### config.mk
export PLATFORM = ihp-sg13g2
export DESIGN_NAME = grover_diffuse_engine
export DESIGN_NICKNAME = d
export VERILOG_FILES = /design/src/rtl/grover_diffuse_engine.sv
export SDC_FILE = /design/constraint.sdc
export NUM_CORES = 1
export LEC_CHECK = 0
export BUFFER_PORTS_ARGS = -buffer_cell sg13g2_buf_2
export CAP_MARGIN = 20
export CORE_MARGIN = 35
export CORE_UTILIZATION = 55
export CTS_BUF_LIST = sg13g2_buf_2
export DETAILED_ROUTE_END_ITERATION = 7
export GPL_TIMING_DRIVEN = 0
export HOLD_SLACK_MARGIN = 0.06
export PLACE_DENSITY_LB_ADDON = 0.12
export SETUP_SLACK_MARGIN = 0.15
export SLEW_MARGIN = 0
export SYNTH_ARGS = -nofsm -noshare
export SYNTH_HDL_FRONTEND = slang
export SYNTH_SLANG_ARGS = --single-unit
### constraint.sdc
create_clock -name clk -period 3.83 [get_ports clk]
set_input_delay 0 -clock clk [delete_from_list [all_inputs] [get_ports clk]]
set_output_delay 0 -clock clk [all_outputs]
set_load 0.01 [all_outputs]
### src/rtl/grover_diffuse_engine.sv
`default_nettype none
// ============================================================================
// Module   : grover_diffuse_engine
// Purpose  : Runs N Grover iterations (oracle phase flip of the marked basis
//            state, then inversion about the mean) on eight signed Q1.6
//            amplitudes and streams each iteration's result to the amplitude
//            register bank with a one-cycle load strobe.
// Revision : 1.0 - initial release
// ----------------------------------------------------------------------------
// Ports
//   clk      in   rising-edge clock
//   rst      in   asynchronous reset, active low
//   start    in   begin a run (sampled only while idle)
//   marked   in   [2:0] oracle-marked index, captured at start
//   iters    in   [ITER_BITS-1:0] iteration count, captured at start
//   a0..a7   in   signed current amplitudes (read only when a run begins)
//   n0..n7   out  signed new amplitudes, registered, held until overwritten
//   load_en  out  one-cycle strobe to the register bank enable
//   busy     out  high whenever a run is in progress
//   done     out  one-cycle pulse at the end of a run
// ----------------------------------------------------------------------------
// Build option
//   GROVER_SAT_EN  defined   : diffusion results saturate to the 8-bit range
//                              and negating -128 yields 127
//                  undefined : results wrap (two's complement) and negating
//                              -128 yields -128
// ============================================================================
module grover_diffuse_engine #(
   parameter int SAMPLE_SIZE    = 8,
   parameter int COMPLEXNUM_BIT = 8,
   parameter int ITER_BITS      = 4
) (
   input  logic                             clk,
   input  logic                             rst,
   input  logic                             start,
   input  logic [2:0]                       marked,
   input  logic [ITER_BITS-1:0]             iters,
   input  logic signed [COMPLEXNUM_BIT-1:0] a0,
   input  logic signed [COMPLEXNUM_BIT-1:0] a1,
   input  logic signed [COMPLEXNUM_BIT-1:0] a2,
   input  logic signed [COMPLEXNUM_BIT-1:0] a3,
   input  logic signed [COMPLEXNUM_BIT-1:0] a4,
   input  logic signed [COMPLEXNUM_BIT-1:0] a5,
   input  logic signed [COMPLEXNUM_BIT-1:0] a6,
   input  logic signed [COMPLEXNUM_BIT-1:0] a7,
   output logic signed [COMPLEXNUM_BIT-1:0] n0,
   output logic signed [COMPLEXNUM_BIT-1:0] n1,
   output logic signed [COMPLEXNUM_BIT-1:0] n2,
   output logic signed [COMPLEXNUM_BIT-1:0] n3,
   output logic signed [COMPLEXNUM_BIT-1:0] n4,
   output logic signed [COMPLEXNUM_BIT-1:0] n5,
   output logic signed [COMPLEXNUM_BIT-1:0] n6,
   output logic signed [COMPLEXNUM_BIT-1:0] n7,
   output logic                             load_en,
   output logic                             busy,
   output logic                             done
);

   localparam int CW    = COMPLEXNUM_BIT;
   localparam int ACC_W = COMPLEXNUM_BIT + 3;   // sum of eight amplitudes

   localparam logic [2:0] ST_IDLE    = 3'd0;
   localparam logic [2:0] ST_LOAD    = 3'd1;
   localparam logic [2:0] ST_ORACLE  = 3'd2;
   localparam logic [2:0] ST_ACCUM   = 3'd3;
   localparam logic [2:0] ST_DIFFUSE = 3'd4;
   localparam logic [2:0] ST_WRITE   = 3'd5;
   localparam logic [2:0] ST_DONE    = 3'd6;

`ifdef GROVER_SAT_EN
   localparam int TW = COMPLEXNUM_BIT + 2;      // holds 2*mean - w without loss
   localparam logic signed [CW-1:0] AMP_MAX = {1'b0, {(CW-1){1'b1}}};
   localparam logic signed [CW-1:0] AMP_MIN = {1'b1, {(CW-1){1'b0}}};
   localparam logic signed [TW-1:0] T_MAX   = {2'b00, AMP_MAX};
   localparam logic signed [TW-1:0] T_MIN   = {2'b11, AMP_MIN};
`endif

   logic [2:0]                    state;
   logic [2:0]                    next_state;

   logic signed [CW-1:0]          a_vec   [SAMPLE_SIZE];
   logic signed [CW-1:0]          w       [SAMPLE_SIZE];
   logic signed [CW-1:0]          nv      [SAMPLE_SIZE];
   logic signed [CW-1:0]          clipped [SAMPLE_SIZE];
   logic signed [ACC_W-1:0]       acc;
   logic signed [CW-1:0]          mean;
   logic [2:0]                    idx;
   logic [ITER_BITS-1:0]          iter_cnt;
   logic [2:0]                    marked_reg;
   logic [ITER_BITS-1:0]          iters_reg;

   // Oracle phase flip. -128 has no positive counterpart in 8 bits.
   function automatic logic signed [CW-1:0] negate(input logic signed [CW-1:0] x);
`ifdef GROVER_SAT_EN
      if (x == AMP_MIN) begin
         negate = AMP_MAX;
      end else begin
         negate = -x;
      end
`else
      negate = -x;
`endif
   endfunction

   assign a_vec[0] = a0;
   assign a_vec[1] = a1;
   assign a_vec[2] = a2;
   assign a_vec[3] = a3;
   assign a_vec[4] = a4;
   assign a_vec[5] = a5;
   assign a_vec[6] = a6;
   assign a_vec[7] = a7;

   assign n0 = nv[0];
   assign n1 = nv[1];
   assign n2 = nv[2];
   assign n3 = nv[3];
   assign n4 = nv[4];
   assign n5 = nv[5];
   assign n6 = nv[6];
   assign n7 = nv[7];

   // Dropping the low three bits is an arithmetic shift by 3 (floor of sum/8);
   // the eight-entry sum always fits the result in CW bits.
   assign mean = acc[ACC_W-1:3];

   // Inversion about the mean for every entry in parallel.
   genvar k;
   generate
      for (k = 0; k < SAMPLE_SIZE; k++) begin : g_diffuse
`ifdef GROVER_SAT_EN
         logic signed [TW-1:0] t;
         assign t = $signed({mean[CW-1], mean, 1'b0}) - $signed({{2{w[k][CW-1]}}, w[k]});
         assign clipped[k] = (t > T_MAX) ? AMP_MAX :
                             (t < T_MIN) ? AMP_MIN : t[CW-1:0];
`else
         // Keeping only the low CW bits of the wide result is identical to
         // computing modulo 2^CW directly.
         assign clipped[k] = mean + mean - w[k];
`endif
      end
   endgenerate

   // ------------------------------------------------------------------------
   // FSM: state register
   // ------------------------------------------------------------------------
   always_ff @(posedge clk or negedge rst) begin
      if (!rst) begin
         state <= ST_IDLE;
      end else begin
         state <= next_state;
      end
   end

   // ------------------------------------------------------------------------
   // FSM: next-state logic
   // ------------------------------------------------------------------------
   always_comb begin
      next_state = state;
      case (state)
         ST_IDLE:    if (start) next_state = ST_LOAD;
         ST_LOAD:    next_state = (iters_reg == '0) ? ST_DONE : ST_ORACLE;
         ST_ORACLE:  next_state = ST_ACCUM;
         ST_ACCUM:   if (idx == 3'd7) next_state = ST_DIFFUSE;
         ST_DIFFUSE: next_state = ST_WRITE;
         ST_WRITE:   next_state = ((iter_cnt + ITER_BITS'(1)) == iters_reg) ? ST_DONE : ST_ORACLE;
         ST_DONE:    next_state = ST_IDLE;
         default:    next_state = ST_IDLE;
      endcase
   end

   // ------------------------------------------------------------------------
   // FSM: outputs, decoded from the state register so they are glitch-free
   // and drop together with an asynchronous reset.
   // ------------------------------------------------------------------------
   always_comb begin
      busy    = (state != ST_IDLE);
      load_en = (state == ST_WRITE);
      done    = (state == ST_DONE);
   end

   // ------------------------------------------------------------------------
   // Datapath
   // ------------------------------------------------------------------------
   always_ff @(posedge clk or negedge rst) begin
      if (!rst) begin
         for (int i = 0; i < SAMPLE_SIZE; i++) begin
            w[i]  <= '0;
            nv[i] <= '0;
         end
         acc        <= '0;
         idx        <= '0;
         iter_cnt   <= '0;
         marked_reg <= '0;
         iters_reg  <= '0;
      end else begin
         case (state)
            ST_IDLE: begin
               if (start) begin
                  marked_reg <= marked;
                  iters_reg  <= iters;
               end
            end
            ST_LOAD: begin
               for (int i = 0; i < SAMPLE_SIZE; i++) begin
                  w[i] <= a_vec[i];
               end
               iter_cnt <= '0;
            end
            ST_ORACLE: begin
               w[marked_reg] <= negate(w[marked_reg]);
               acc           <= '0;
               idx           <= '0;
            end
            ST_ACCUM: begin
               acc <= acc + $signed({{3{w[idx][CW-1]}}, w[idx]});
               idx <= idx + 3'd1;
            end
            ST_DIFFUSE: begin
               for (int i = 0; i < SAMPLE_SIZE; i++) begin
                  w[i]  <= clipped[i];
                  nv[i] <= clipped[i];
               end
            end
            ST_WRITE: begin
               iter_cnt <= iter_cnt + ITER_BITS'(1);
            end
            default: begin
            end
         endcase
      end
   end

endmodule
`default_nettype wire

==> impl_metrics.tcl, run 1 <==
set metrics [dict create \
    status "finished with violations" \
    violations "fanout limit" \
    antenna_cells 0 \
    synth.top_cells.by_area "dfrbpq_1, o21ai_1, xnor2_1" \
    reg.largest.list "w x64, acc x10" \
    setup_viol 0 \
    grt_overflow 0 \
    clock_sink_count 155 \
    initial_utilization_pct 56.1 \
    boundaryPins 141 \
    cts_root_buf "buf_2" \
    leakagePower_nw 899 \
    powerDensity_mw_per_mm2 402 \
    worst-setup-path-type "register to register" \
    dp_hpwl_um 54200 \
    clk_path_buf_depth 3 \
    ir_drop_v 0.0150 \
    cp-end-kind "register" \
    stdcell_count 1766 \
    fp.dieH_um 262 \
    tightest_slew_ns 0.548 \
    total_power_mw 9.73 \
    via_per_inst 7.09 \
    insertion_delay_ns 0.47 \
    setup-tns-final_ns 0 \
    synth.net_count 1456 \
    drc 0 \
    fmax_mhz 369 \
    antenna_found_initial 0 \
    ant_nets 0 \
    grt_pass1_vias 11800 \
    layout_common_cells "buf_1, buf_2, o21ai_1" \
    grt.total_usage_pct 12.6 \
    port_buffers 140 \
    ys_ff_latch 155 \
    cts_tree "done" \
    ys_warn_count 1 \
    slew_headroom_pct 78.2 \
    placed_cells 1629 \
    core_mm2 0.0363 \
    vias 12500 \
    die_x_um 262 \
    rows 50 \
    first_pass_iters 5 \
    route.metal3.wl_um 29600 \
    whs_ns 0.107 \
    grt_max_degree 17 \
    largest_register_ffs 64 \
    synth_top_area_share_pct 37.3 \
    hold_viol 0 \
    die_area_mm2 0.0688 \
    maxSlewViolCount 0 \
    arrival_ns 3.06 \
    synth_cell_types 35 \
    yosysSeqAreaShare_pct 37.3 \
    routed_wl_um 68200 \
    synthCells 1382 \
    start_kind "register" \
    cap_viol_max_count 0 \
    required_ns 4.17 \
    cts_resized 0 \
    rsz0062_at_grt "no" \
    drv_fanout 1 \
    critPathMaxFanout 8 \
    layout_commonest_cell "buf_1" \
    final_nets 1837 \
    hold_path_class "input pin to register" \
    drt_iter0_drc 1251 \
    largest_register "w" \
    yosysTopAreaCell "dfrbpq_1" \
    tap_cells 0 \
    grt_pass1_wl_um 95700 \
    num-fill-cells 1860 \
    areaGrowthSynthToFinish_pct 19.0 \
    syn_area_per_cell_um2 14.7 \
    clk_pin_slew_ns 0.07 \
    drt-wirelength-per-cell_um 38.6 \
    synth_ff_type "dfrbpq_1" \
    layout-drive-gt1-share_pct 12.9 \
    htree_levels 5 \
    finClkSkew_ns 0.0263 \
    routedLengthmetal2_um 28700 \
    dr_wl_metal4_um 9060 \
    gp_congestion 0.540 \
    netlist_area_mm2 0.0203 \
    fin_crit_sh_pct 70.9 \
    cts_made_buffers 49 \
    fin_crit_ns 2.71 \
]
worst paths after layout:
| path | from | to | slack, ns | cells past startpoint |
|---|---|---|---|---|
| setup / recovery | marked_reg[0] | w[38] | 1.12 | 17 |
| hold / removal | a4[0] | w[24] | 0.11 | 3 |
| setup reg to reg | marked_reg[0] | w[38] | 1.12 | 17 |
| hold reg to reg | n5[5] | n5[5] | 0.29 | 2 |
| max in group asynchronous | rst | n6[2] | 3.08 | 5 |
| min in group asynchronous | rst | n1[5] | 0.22 | 3 |
power by group:
| group | switching [mW] | internal (mW) | total, mW |
|---|---|---|---|
| combinational | 3.52 | 2.31 | 5.83 |
| sequential | 0.241 | 2.97 | 3.21 |
| clock | 0.431 | 0.257 | 0.689 |
| total | 4.19 | 5.54 | 9.73 |
cells by family after synthesis:
logic type             count (synthesis)  share of synthesized area (%)
AND/OR/NAND/NOR                      430                           17.8
AO/OA/AOI/OAI                        391                           20.3
buffers and inverters                223                           8.70
flip-flops                           155                           37.3
XOR/XNOR                             113                           8.06
multiplexers                          70                           7.81
metrics by stage:
step,instance area [um2],setup WS (ns),util [%]
final,24200,1.12,66.7
after global routing,24200,0.919,66.7
after CTS,24100,1.19,66.6
after detailed placement,22400,1.21,61.7
after global placement,21600,1.59,59.6
after floorplan,20300,2.02,-
cell type report:
class / instances / area, um2 / area share, %
sequential: 155 / 7590 / 31.4
buffer: 140 / 1320 / 5.44
clock inverter: 5 / 27.2 / 0.112
timing repair buffer: 330 / 3400 / 14.0
clock buffer: 49 / 445 / 1.84
inverter: 83 / 452 / 1.87
multi-input combinational: 1004 / 11000 / 45.3
per-layer routing:
metal   vias to the layer above  part of all wire [%]  global-route usage (%)
Metal3                      962                    43                    19.7
Metal2                     5787                    42                    29.0
Metal4                       71                    13                    2.50
Metal1                     5706                     -                       -
Metal5                        -                   1.3                   0.334
synthesized netlist by cell type, types with 7 or more instances:
cell	n
dfrbpq_1	155
a221oi_1	67
and2_1	21
buf_4	8
xnor2_1	89
or3_1	10
a21oi_1	65
mux4_1	16
nand2b_1	23
inv_1	83
buf_1	106
nand2_1	159
and3_1	7
a21o_1	32
nor2b_1	23
buf_2	17
xor2_1	24
o21ai_1	168
or2_1	8
mux2_1	54
nor2_1	88
a22oi_1	58
nor3_1	27
nand3b_1	10
nand3_1	39
what timing repair did:
action | 4_1_cts | 5_1_grt
hold buffers | 79 | 4
hold endpoints to repair | 72 | 4
setup buffers | 0 | 0
setup endpoints to repair | 0 | 0
worst max-delay path, stage by stage, from the launching register on:
cell	delay [ns]
dfrbpq_1	0.20
buf_8	0.10
buf_16	0.08
buf_1	0.23
buf_2	0.18
buf_1	0.18
or2_1	0.12
buf_1	0.11
nand3b_1	0.10
buf_2	0.12
nor4_2	0.23
xor2_1	0.17
nor2_2	0.14
buf_4	0.14
buf_1	0.18
a21oi_1	0.12
o21ai_1	0.12
a22oi_1	0.07
Power figures use the tool's default switching activity.
==> run 2: changes to the inputs <==
--- a/config.mk
+++ b/config.mk
@@ -5,6 +5,7 @@
 export SDC_FILE = /design/constraint.sdc
 export NUM_CORES = 1
 export LEC_CHECK = 0
+export ABC_AREA = 1
 export BUFFER_PORTS_ARGS = -buffer_cell sg13g2_buf_2
 export CAP_MARGIN = 20
 export CORE_MARGIN = 35
==> constraint.sdc (replaced) <==
create_clock -name clk -period 2.6 [get_ports clk]
set_input_delay 0 -clock clk [delete_from_list [all_inputs] [get_ports clk]]
set_output_delay 0 -clock clk [all_outputs]
set_load 0.01 [all_outputs]
==> run 2 against run 1 <==
Against the previous run: the run still ends with fanout limit unresolved; sequential power increased by 68%; utilization increased by 2.1 points; worst hold slack improved by 0.011 ns; combinational power rose by 28%; wire length is 15% lower; design area shrank 7.6%; critical path type unchanged; highest routed layer unchanged.
==> impl_metrics.tcl, run 2 <==
set metrics [dict create \
    status "finished with violations" \
    violations "fanout limit" \
    seqCellArea_mm2 0.00759 \
    slew_headroom_pct 78.3 \
    fp.dieH_um 253 \
    drt-wirelength-per-cell_um 32.8 \
    largest_register_ffs 64 \
    reg.largest.list "w x64, acc x10" \
    cap_viol_max_count 0 \
    cp_num_buf_inv 3 \
    synthCells 1376 \
    antenna_found_initial 1 \
    leakagePower_nw 764 \
    drv_fanout 1 \
    yosysSeqAreaShare_pct 41.3 \
    start_kind "register" \
    cp_slowest_cell "xnor2_1" \
    arrival_ns 2.67 \
    clock_sink_count 155 \
    ys_warn_count 1 \
    multi_input_area_mm2 0.00894 \
    finClkSkew_ns 0.0319 \
    cp-startpoint "marked_reg[2]" \
    insertion_delay_ns 0.46 \
    core_mm2 0.0325 \
    placed_cells 1614 \
    grt_max_degree 17 \
    yosysMostFrequentCell "o21ai_1" \
    synth_cell_types 33 \
    r2r_end "w[5]" \
    clk_path_buf_depth 3 \
    fin_crit_ns 2.35 \
    r2r_slack_ns 0.25 \
    ff2ff_path_depth 14 \
    rows 47 \
    powerDensity_mw_per_mm2 621 \
    htree_levels 5 \
    worst-setup-path-type "register to register" \
    setup_viol 0 \
    layout-drive-gt1-share_pct 13.6 \
    boundaryPins 141 \
    required_ns 2.92 \
    tightest_slew_ns 0.544 \
    crit_path_max_incr_delay_ns 0.45 \
    final_nets 1832 \
    synth_top_area_share_pct 41.3 \
    r2r-start "marked_reg[2]" \
    cts_root_buf "buf_2" \
    hold_viol 0 \
    drc 0 \
    dp_hpwl_um 45800 \
    dr_wl_metal4_um 5350 \
    stdcell_count 1761 \
    grt_pass1_vias 10900 \
    routedLengthmetal2_um 25200 \
    crit_cells 14 \
    die_x_um 253 \
    setup-tns-final_ns 0 \
    fin_crit_sh_pct 90.4 \
    hold_path_class "input pin to async pin" \
    layout_commonest_cell "o21ai_1" \
    areaGrowthSynthToFinish_pct 21.5 \
    via_per_inst 6.51 \
    fmax_mhz 425 \
    cts_made_buffers 49 \
    endpoint "w[5]" \
    num-fill-cells 1654 \
    cp-end-kind "register" \
    grt.total_usage_pct 11.4 \
    crit_chain "nor2_1 > nand2_1 > buf_4 > buf_1 > nor2_1 > nor3_1 > nand3_1 > nor2_2 > nand3_1 > buf_4 > nor2_1 > xnor2_1 > o21ai_1 > a22oi_1" \
    initial_utilization_pct 56.7 \
    maxSlewViolCount 0 \
    die_area_mm2 0.0640 \
    synth_ff_type "dfrbpq_1" \
    vias 11500 \
    antenna_cells 0 \
    first_pass_iters 5 \
    largest_register "w" \
    yosysTopAreaCell "dfrbpq_1" \
    gp_congestion 0.562 \
    synth.net_count 1450 \
    tap_cells 0 \
    routed_wl_um 57800 \
    dr.max_layer_used "Metal5" \
    netlist_area_mm2 0.0184 \
    crit_path_frequent_cell "nor2_1" \
    port_buffers 140 \
    layout_common_cells "o21ai_1, buf_2, inv_1, a21oi_1, buf_1" \
    syn_area_per_cell_um2 13.4 \
    drt_iter0_drc 929 \
    ant_nets 0 \
    ys_ff_latch 155 \
    cp_top_family "simple AND/OR/NAND/NOR gates" \
    clk_pin_slew_ns 0.07 \
    cts_tree "done" \
    grt_overflow 0 \
    grt_pass1_wl_um 83000 \
    route.metal3.wl_um 27100 \
    ir_drop_v 0.0136 \
    critPathMaxFanout 8 \
    rsz0062_at_grt "yes" \
    synth.top_cells.by_area "dfrbpq_1, o21ai_1, a21oi_1" \
    synthTopCellsByCount "o21ai_1, a21oi_1, inv_1" \
]
==> run 2: cell types whose count changed after synthesis, moves of 21 or more <==
| cell | delta |
|---|---|
| a21oi_1 | +126 |
| inv_1 | +103 |
| nand2_1 | -64 |
| a221oi_1 | -60 |
| mux2_1 | -49 |
| buf_1 | -40 |
| o21ai_1 | +39 |
| xnor2_1 | -33 |
| and2_1 | +26 |
| a21o_1 | -21 |
==> run 2: report_power, final <==
group	internal (mW)	switching [mW]
Clock	0.378	0.624
Sequential	4.81	0.586
Combinational	2.75	4.74
==> run 2: logic make-up (layout without fill, tap and decap cells) <==
family	after synthesis	in the layout	synth area share (%)
compound gates	496	496	25.7
simple gates	371	371	16.7
xor+xnor	72	72	5.68
mux	5	5	0.493
buf+inv	277	662	10.2
flops	155	155	41.3
==> run 2: layout make-up <==
class | instances | area share [%]
plain buffers | 81 | 3.47
clock buffers | 49 | 1.99
clock inverters | 5 | 0.122
inverters | 196 | 4.95
multi-input cells | 944 | 40.0
flip-flops and latches | 155 | 33.9
repair buffers | 331 | 15.6
==> run 2: worst register-to-register path, stage by stage (launching register included) <==
cell and delay (ns):
dfrbpq_1 0.25, nor2_1 0.08, nand2_1 0.05, buf_4 0.09, buf_1 0.21, nor2_1 0.09, nor3_1 0.17, nand3_1 0.17
nor2_2 0.12, nand3_1 0.12, buf_4 0.11, nor2_1 0.08, xnor2_1 0.45, o21ai_1 0.14, a22oi_1 0.10
==> run 2: repair_timing <==
action,CTS,global route
setup endpoints to repair,0,45
gates resized for setup,0,9
setup buffers,0,7
hold endpoints to repair,73,9
hold buffers,77,9
==> run 2: routing by layer <==
metal   vias to the layer above  GRT usage [%]
Metal4                       22          0.877
Metal2                     5259           26.1
Metal5                        -         0.0690
Metal1                     5482              -
Metal3                      709           19.4
==> run 2: worst min path at each step <==
stage / startpoint / to / slack (ns) / depth (start not counted)
floorplan: rst / acc[0] / 0.1 / 0
global placement: a3[0] / w[32] / 0.17 / 3
detailed placement: a1[0] / w[48] / 0.17 / 3
CTS: a6[0] / w[8] / 0.07 / 4
global route: marked[2] / marked_reg[2] / 0.07 / 4
finish: rst / w[51] / 0.12 / 3
==> run 2: per-stage QoR <==
step / utilization (%) / power [mW] / setup slack, ns / instance area (um2) / hold slack [ns]
finish: 68.8 / 13.9 / 0.249 / 22400 / 0.118
CTS: 68.1 / 13.5 / 0.162 / 22100 / 0.0661
global route: 68.8 / 14.7 / 0.119 / 22400 / 0.0654
detailed placement: 62.8 / 12.4 / 0.186 / 20400 / 0.170
floorplan: - / 9.92 / 0.870 / 18400 / 0.0970
global placement: 60.6 / 12.0 / 0.372 / 19700 / 0.171
==> run 3: changes to the inputs <==
--- a/config.mk
+++ b/config.mk
@@ -8,8 +8,10 @@
 export ABC_AREA = 1
 export BUFFER_PORTS_ARGS = -buffer_cell sg13g2_buf_2
 export CAP_MARGIN = 20
+export CELL_PAD_IN_SITES_DETAIL_PLACEMENT = 0
+export CELL_PAD_IN_SITES_GLOBAL_PLACEMENT = 1
 export CORE_MARGIN = 35
-export CORE_UTILIZATION = 55
+export CORE_UTILIZATION = 46
 export CTS_BUF_LIST = sg13g2_buf_2
 export DETAILED_ROUTE_END_ITERATION = 7
 export GPL_TIMING_DRIVEN = 0
==> run 3 against run 2 <==
Against the previous run: the run still ends with fanout limit unresolved; wire length increased by 6.7%; combinational power increased by 2%; global-route usage decreased by 0.62 points; clock power about the same; setup slack improved by 0.041 ns; clock skew decreased by 0.0061 ns; final cell count increased by 0.23%; count of clock-buffer cells in the layout unchanged; utilization decreased by 12 points; critical endpoint is now w[22]; largest power group unchanged.
==> impl_metrics.tcl, run 3 (synthesis gave the netlist of run 2 again) <==
set metrics [dict create \
    via_per_inst 6.48 \
    largest_register "w" \
    grt_util_metal4_pct 0.279 \
    cts_made_buffers 49 \
    core_mm2 0.0392 \
    cap_viol_max_count 0 \
    fin_crit_sh_pct 88.8 \
    layout_common_cells "o21ai_1, buf_2, a21oi_1" \
    clockPowerShare_pct 7.3 \
    clk_pin_slew_ns 0.08 \
    hold_path_class "input pin to async pin" \
    crit_cells 17 \
    final_nets 1836 \
    ir_drop_v 0.0131 \
    required_ns 2.94 \
    violations "fanout limit" \
    insertion_delay_ns 0.46 \
    power.switching_mw 6.09 \
    dp_hpwl_um 49300 \
    setup_viol 0 \
    place_ws_ns 0.0620 \
    initial_utilization_pct 46.9 \
    slew_headroom_pct 77.7 \
    fin_util_pct 57.2 \
    clk_path_buf_depth 3 \
    fmax_mhz 433 \
    boundaryPins 141 \
    fp.dieH_um 270 \
    die_x_um 270 \
    ant_nets 0 \
    cts_tree "done" \
    maxSlewViolCount 0 \
    crit_chain "buf_4 > buf_2 > buf_1 > buf_4 > a21oi_1 > nor2_1 > a21oi_1 > nor2_1 > a21oi_1 > nor2_1 > a21oi_1 > nor2_1 > a21oi_1 > o21ai_1 > inv_1 > a21oi_1 > a22oi_1" \
    ff2ff_path_depth 17 \
    drt_iter0_drc 856 \
    worst-setup-path-type "register to register" \
    cp-startpoint "acc[3]" \
    leakagePower_nw 1160 \
    rows 52 \
    grt.total_usage_pct 10.8 \
    cts_root_buf "buf_2" \
    die_area_mm2 0.0729 \
    first_pass_iters 5 \
    pwr-share-comb_pct 54.3 \
    layout-drive-gt1-share_pct 14.1 \
    fin_crit_ns 2.31 \
    setup-tns-final_ns 0 \
    hold_viol 0 \
    powerDensity_mw_per_mm2 627 \
    endpoint "w[22]" \
    r2r-start "acc[3]" \
    metal3_usage_pct 18.5 \
    start_kind "register" \
    use_metal2_pct 25.1 \
    htree_levels 5 \
    grt_pass1_vias 11200 \
    vias 11400 \
    largest_register_ffs 64 \
    clock_sink_count 155 \
    crit_path_frequent_cell "a21oi_1" \
    routed_wl_um 61700 \
    tightest_slew_ns 0.559 \
    grt_max_degree 17 \
    grt-busiest-layer "Metal2" \
    grt_pass1_wl_um 87800 \
    rsz0062_at_grt "no" \
    cp-end-kind "register" \
    cp_top_family "compound AO/OA/AOI/OAI gates" \
    internal-power_mw 7.99 \
    gp_congestion 0.524 \
    drv_fanout 1 \
    critPathMaxFanout 8 \
    reg.largest.list "w x64, acc x10" \
    layout_commonest_cell "o21ai_1" \
    antenna_cells 0 \
    grt_overflow 0 \
    tap_cells 0 \
    port_buffers 140 \
    p_seq_share_pct 38.4 \
    r2r_end "w[22]" \
    p_sw_share_pct 43.3 \
    antenna_found_initial 1 \
    crit_path_max_incr_delay_ns 0.20 \
    r2r_slack_ns 0.29 \
    areaGrowthSynthToFinish_pct 21.9 \
    cp_num_buf_inv 5 \
    drc 0 \
    arrival_ns 2.65 \
    cp_slowest_cell "o21ai_1" \
    finClkSkew_ns 0.0258 \
    status "finished with violations" \
    drt-wirelength-per-cell_um 35.0 \
    worst_slack_ns 0.290 \
]
run 3: what timing repair did:
action | CTS | global route
endpoints found under the setup margin | 16 | 46
hold endpoints to repair | 73 | 12
hold buffers | 76 | 12
pin swaps | 1 | 4
setup buffers | 2 | 9
resized for setup | 2 | 17
run 3: cell type report:
| cell class | count | area (um2) |
|---|---|---|
| sequential | 155 | 7590 |
| buffer | 81 | 777 |
| inverter | 196 | 1110 |
| timing repair buffer | 335 | 3560 |
| multi-input combinational | 944 | 8940 |
| fill | 2277 | 16800 |
| clock buffer | 49 | 445 |
| clock inverter | 5 | 27.2 |
run 3: routing by layer:
metal,vias to the layer above,wire length (um),share of wire (%)
Metal1,5506,-,-
Metal2,5436,28500,46
Metal3,481,29100,47
Metal4,12,3960,6.4
Metal5,-,166,0.27
run 3: how the worst min path moves through the flow:
stage | startpoint | depth (start not counted) | to | slack (ns)
5_1_grt | a1[3] | 4 | w[51] | 0.14
3_5_place_dp | a6[0] | 3 | w[8] | 0.17
3_3_place_gp | a6[0] | 3 | w[8] | 0.17
4_1_cts | a0[0] | 4 | w[56] | 0.06
2_1_floorplan | rst | 0 | acc[0] | 0.1
6_report | rst | 3 | w[20] | 0.19
run 3: worst reg2reg max path, delay by kind of cell (launching register included):
kind / cells / stage delay [ns]
AO/OA/AOI/OAI: 8 / 0.87
buffers and inverters: 5 / 0.67
AND/OR/NAND/NOR: 4 / 0.48
flip-flops: 1 / 0.19
run 3: per-stage QoR:
stage	hold WS [ns]	std cells	power, mW	area (um2)
floorplan	0.0970	1376	9.92	18400
global placement	0.170	1516	12.3	19700
detailed placement	0.170	1612	12.6	20400
CTS	0.0609	1744	13.8	22100
global route	0.139	1765	15.0	22500
finish	0.186	1765	14.1	22500
run 3: power groups by stage:
stage / registers, mW / logic (mW) / clock network, mW
2_1_floorplan: 5.34 / 4.58 / 0
6_report: 5.40 / 7.65 / 1.03
3_5_place_dp: 5.44 / 7.16 / 0
3_3_place_gp: 5.44 / 6.83 / 0
5_1_grt: 5.48 / 8.36 / 1.14
4_1_cts: 5.38 / 7.37 / 1.01
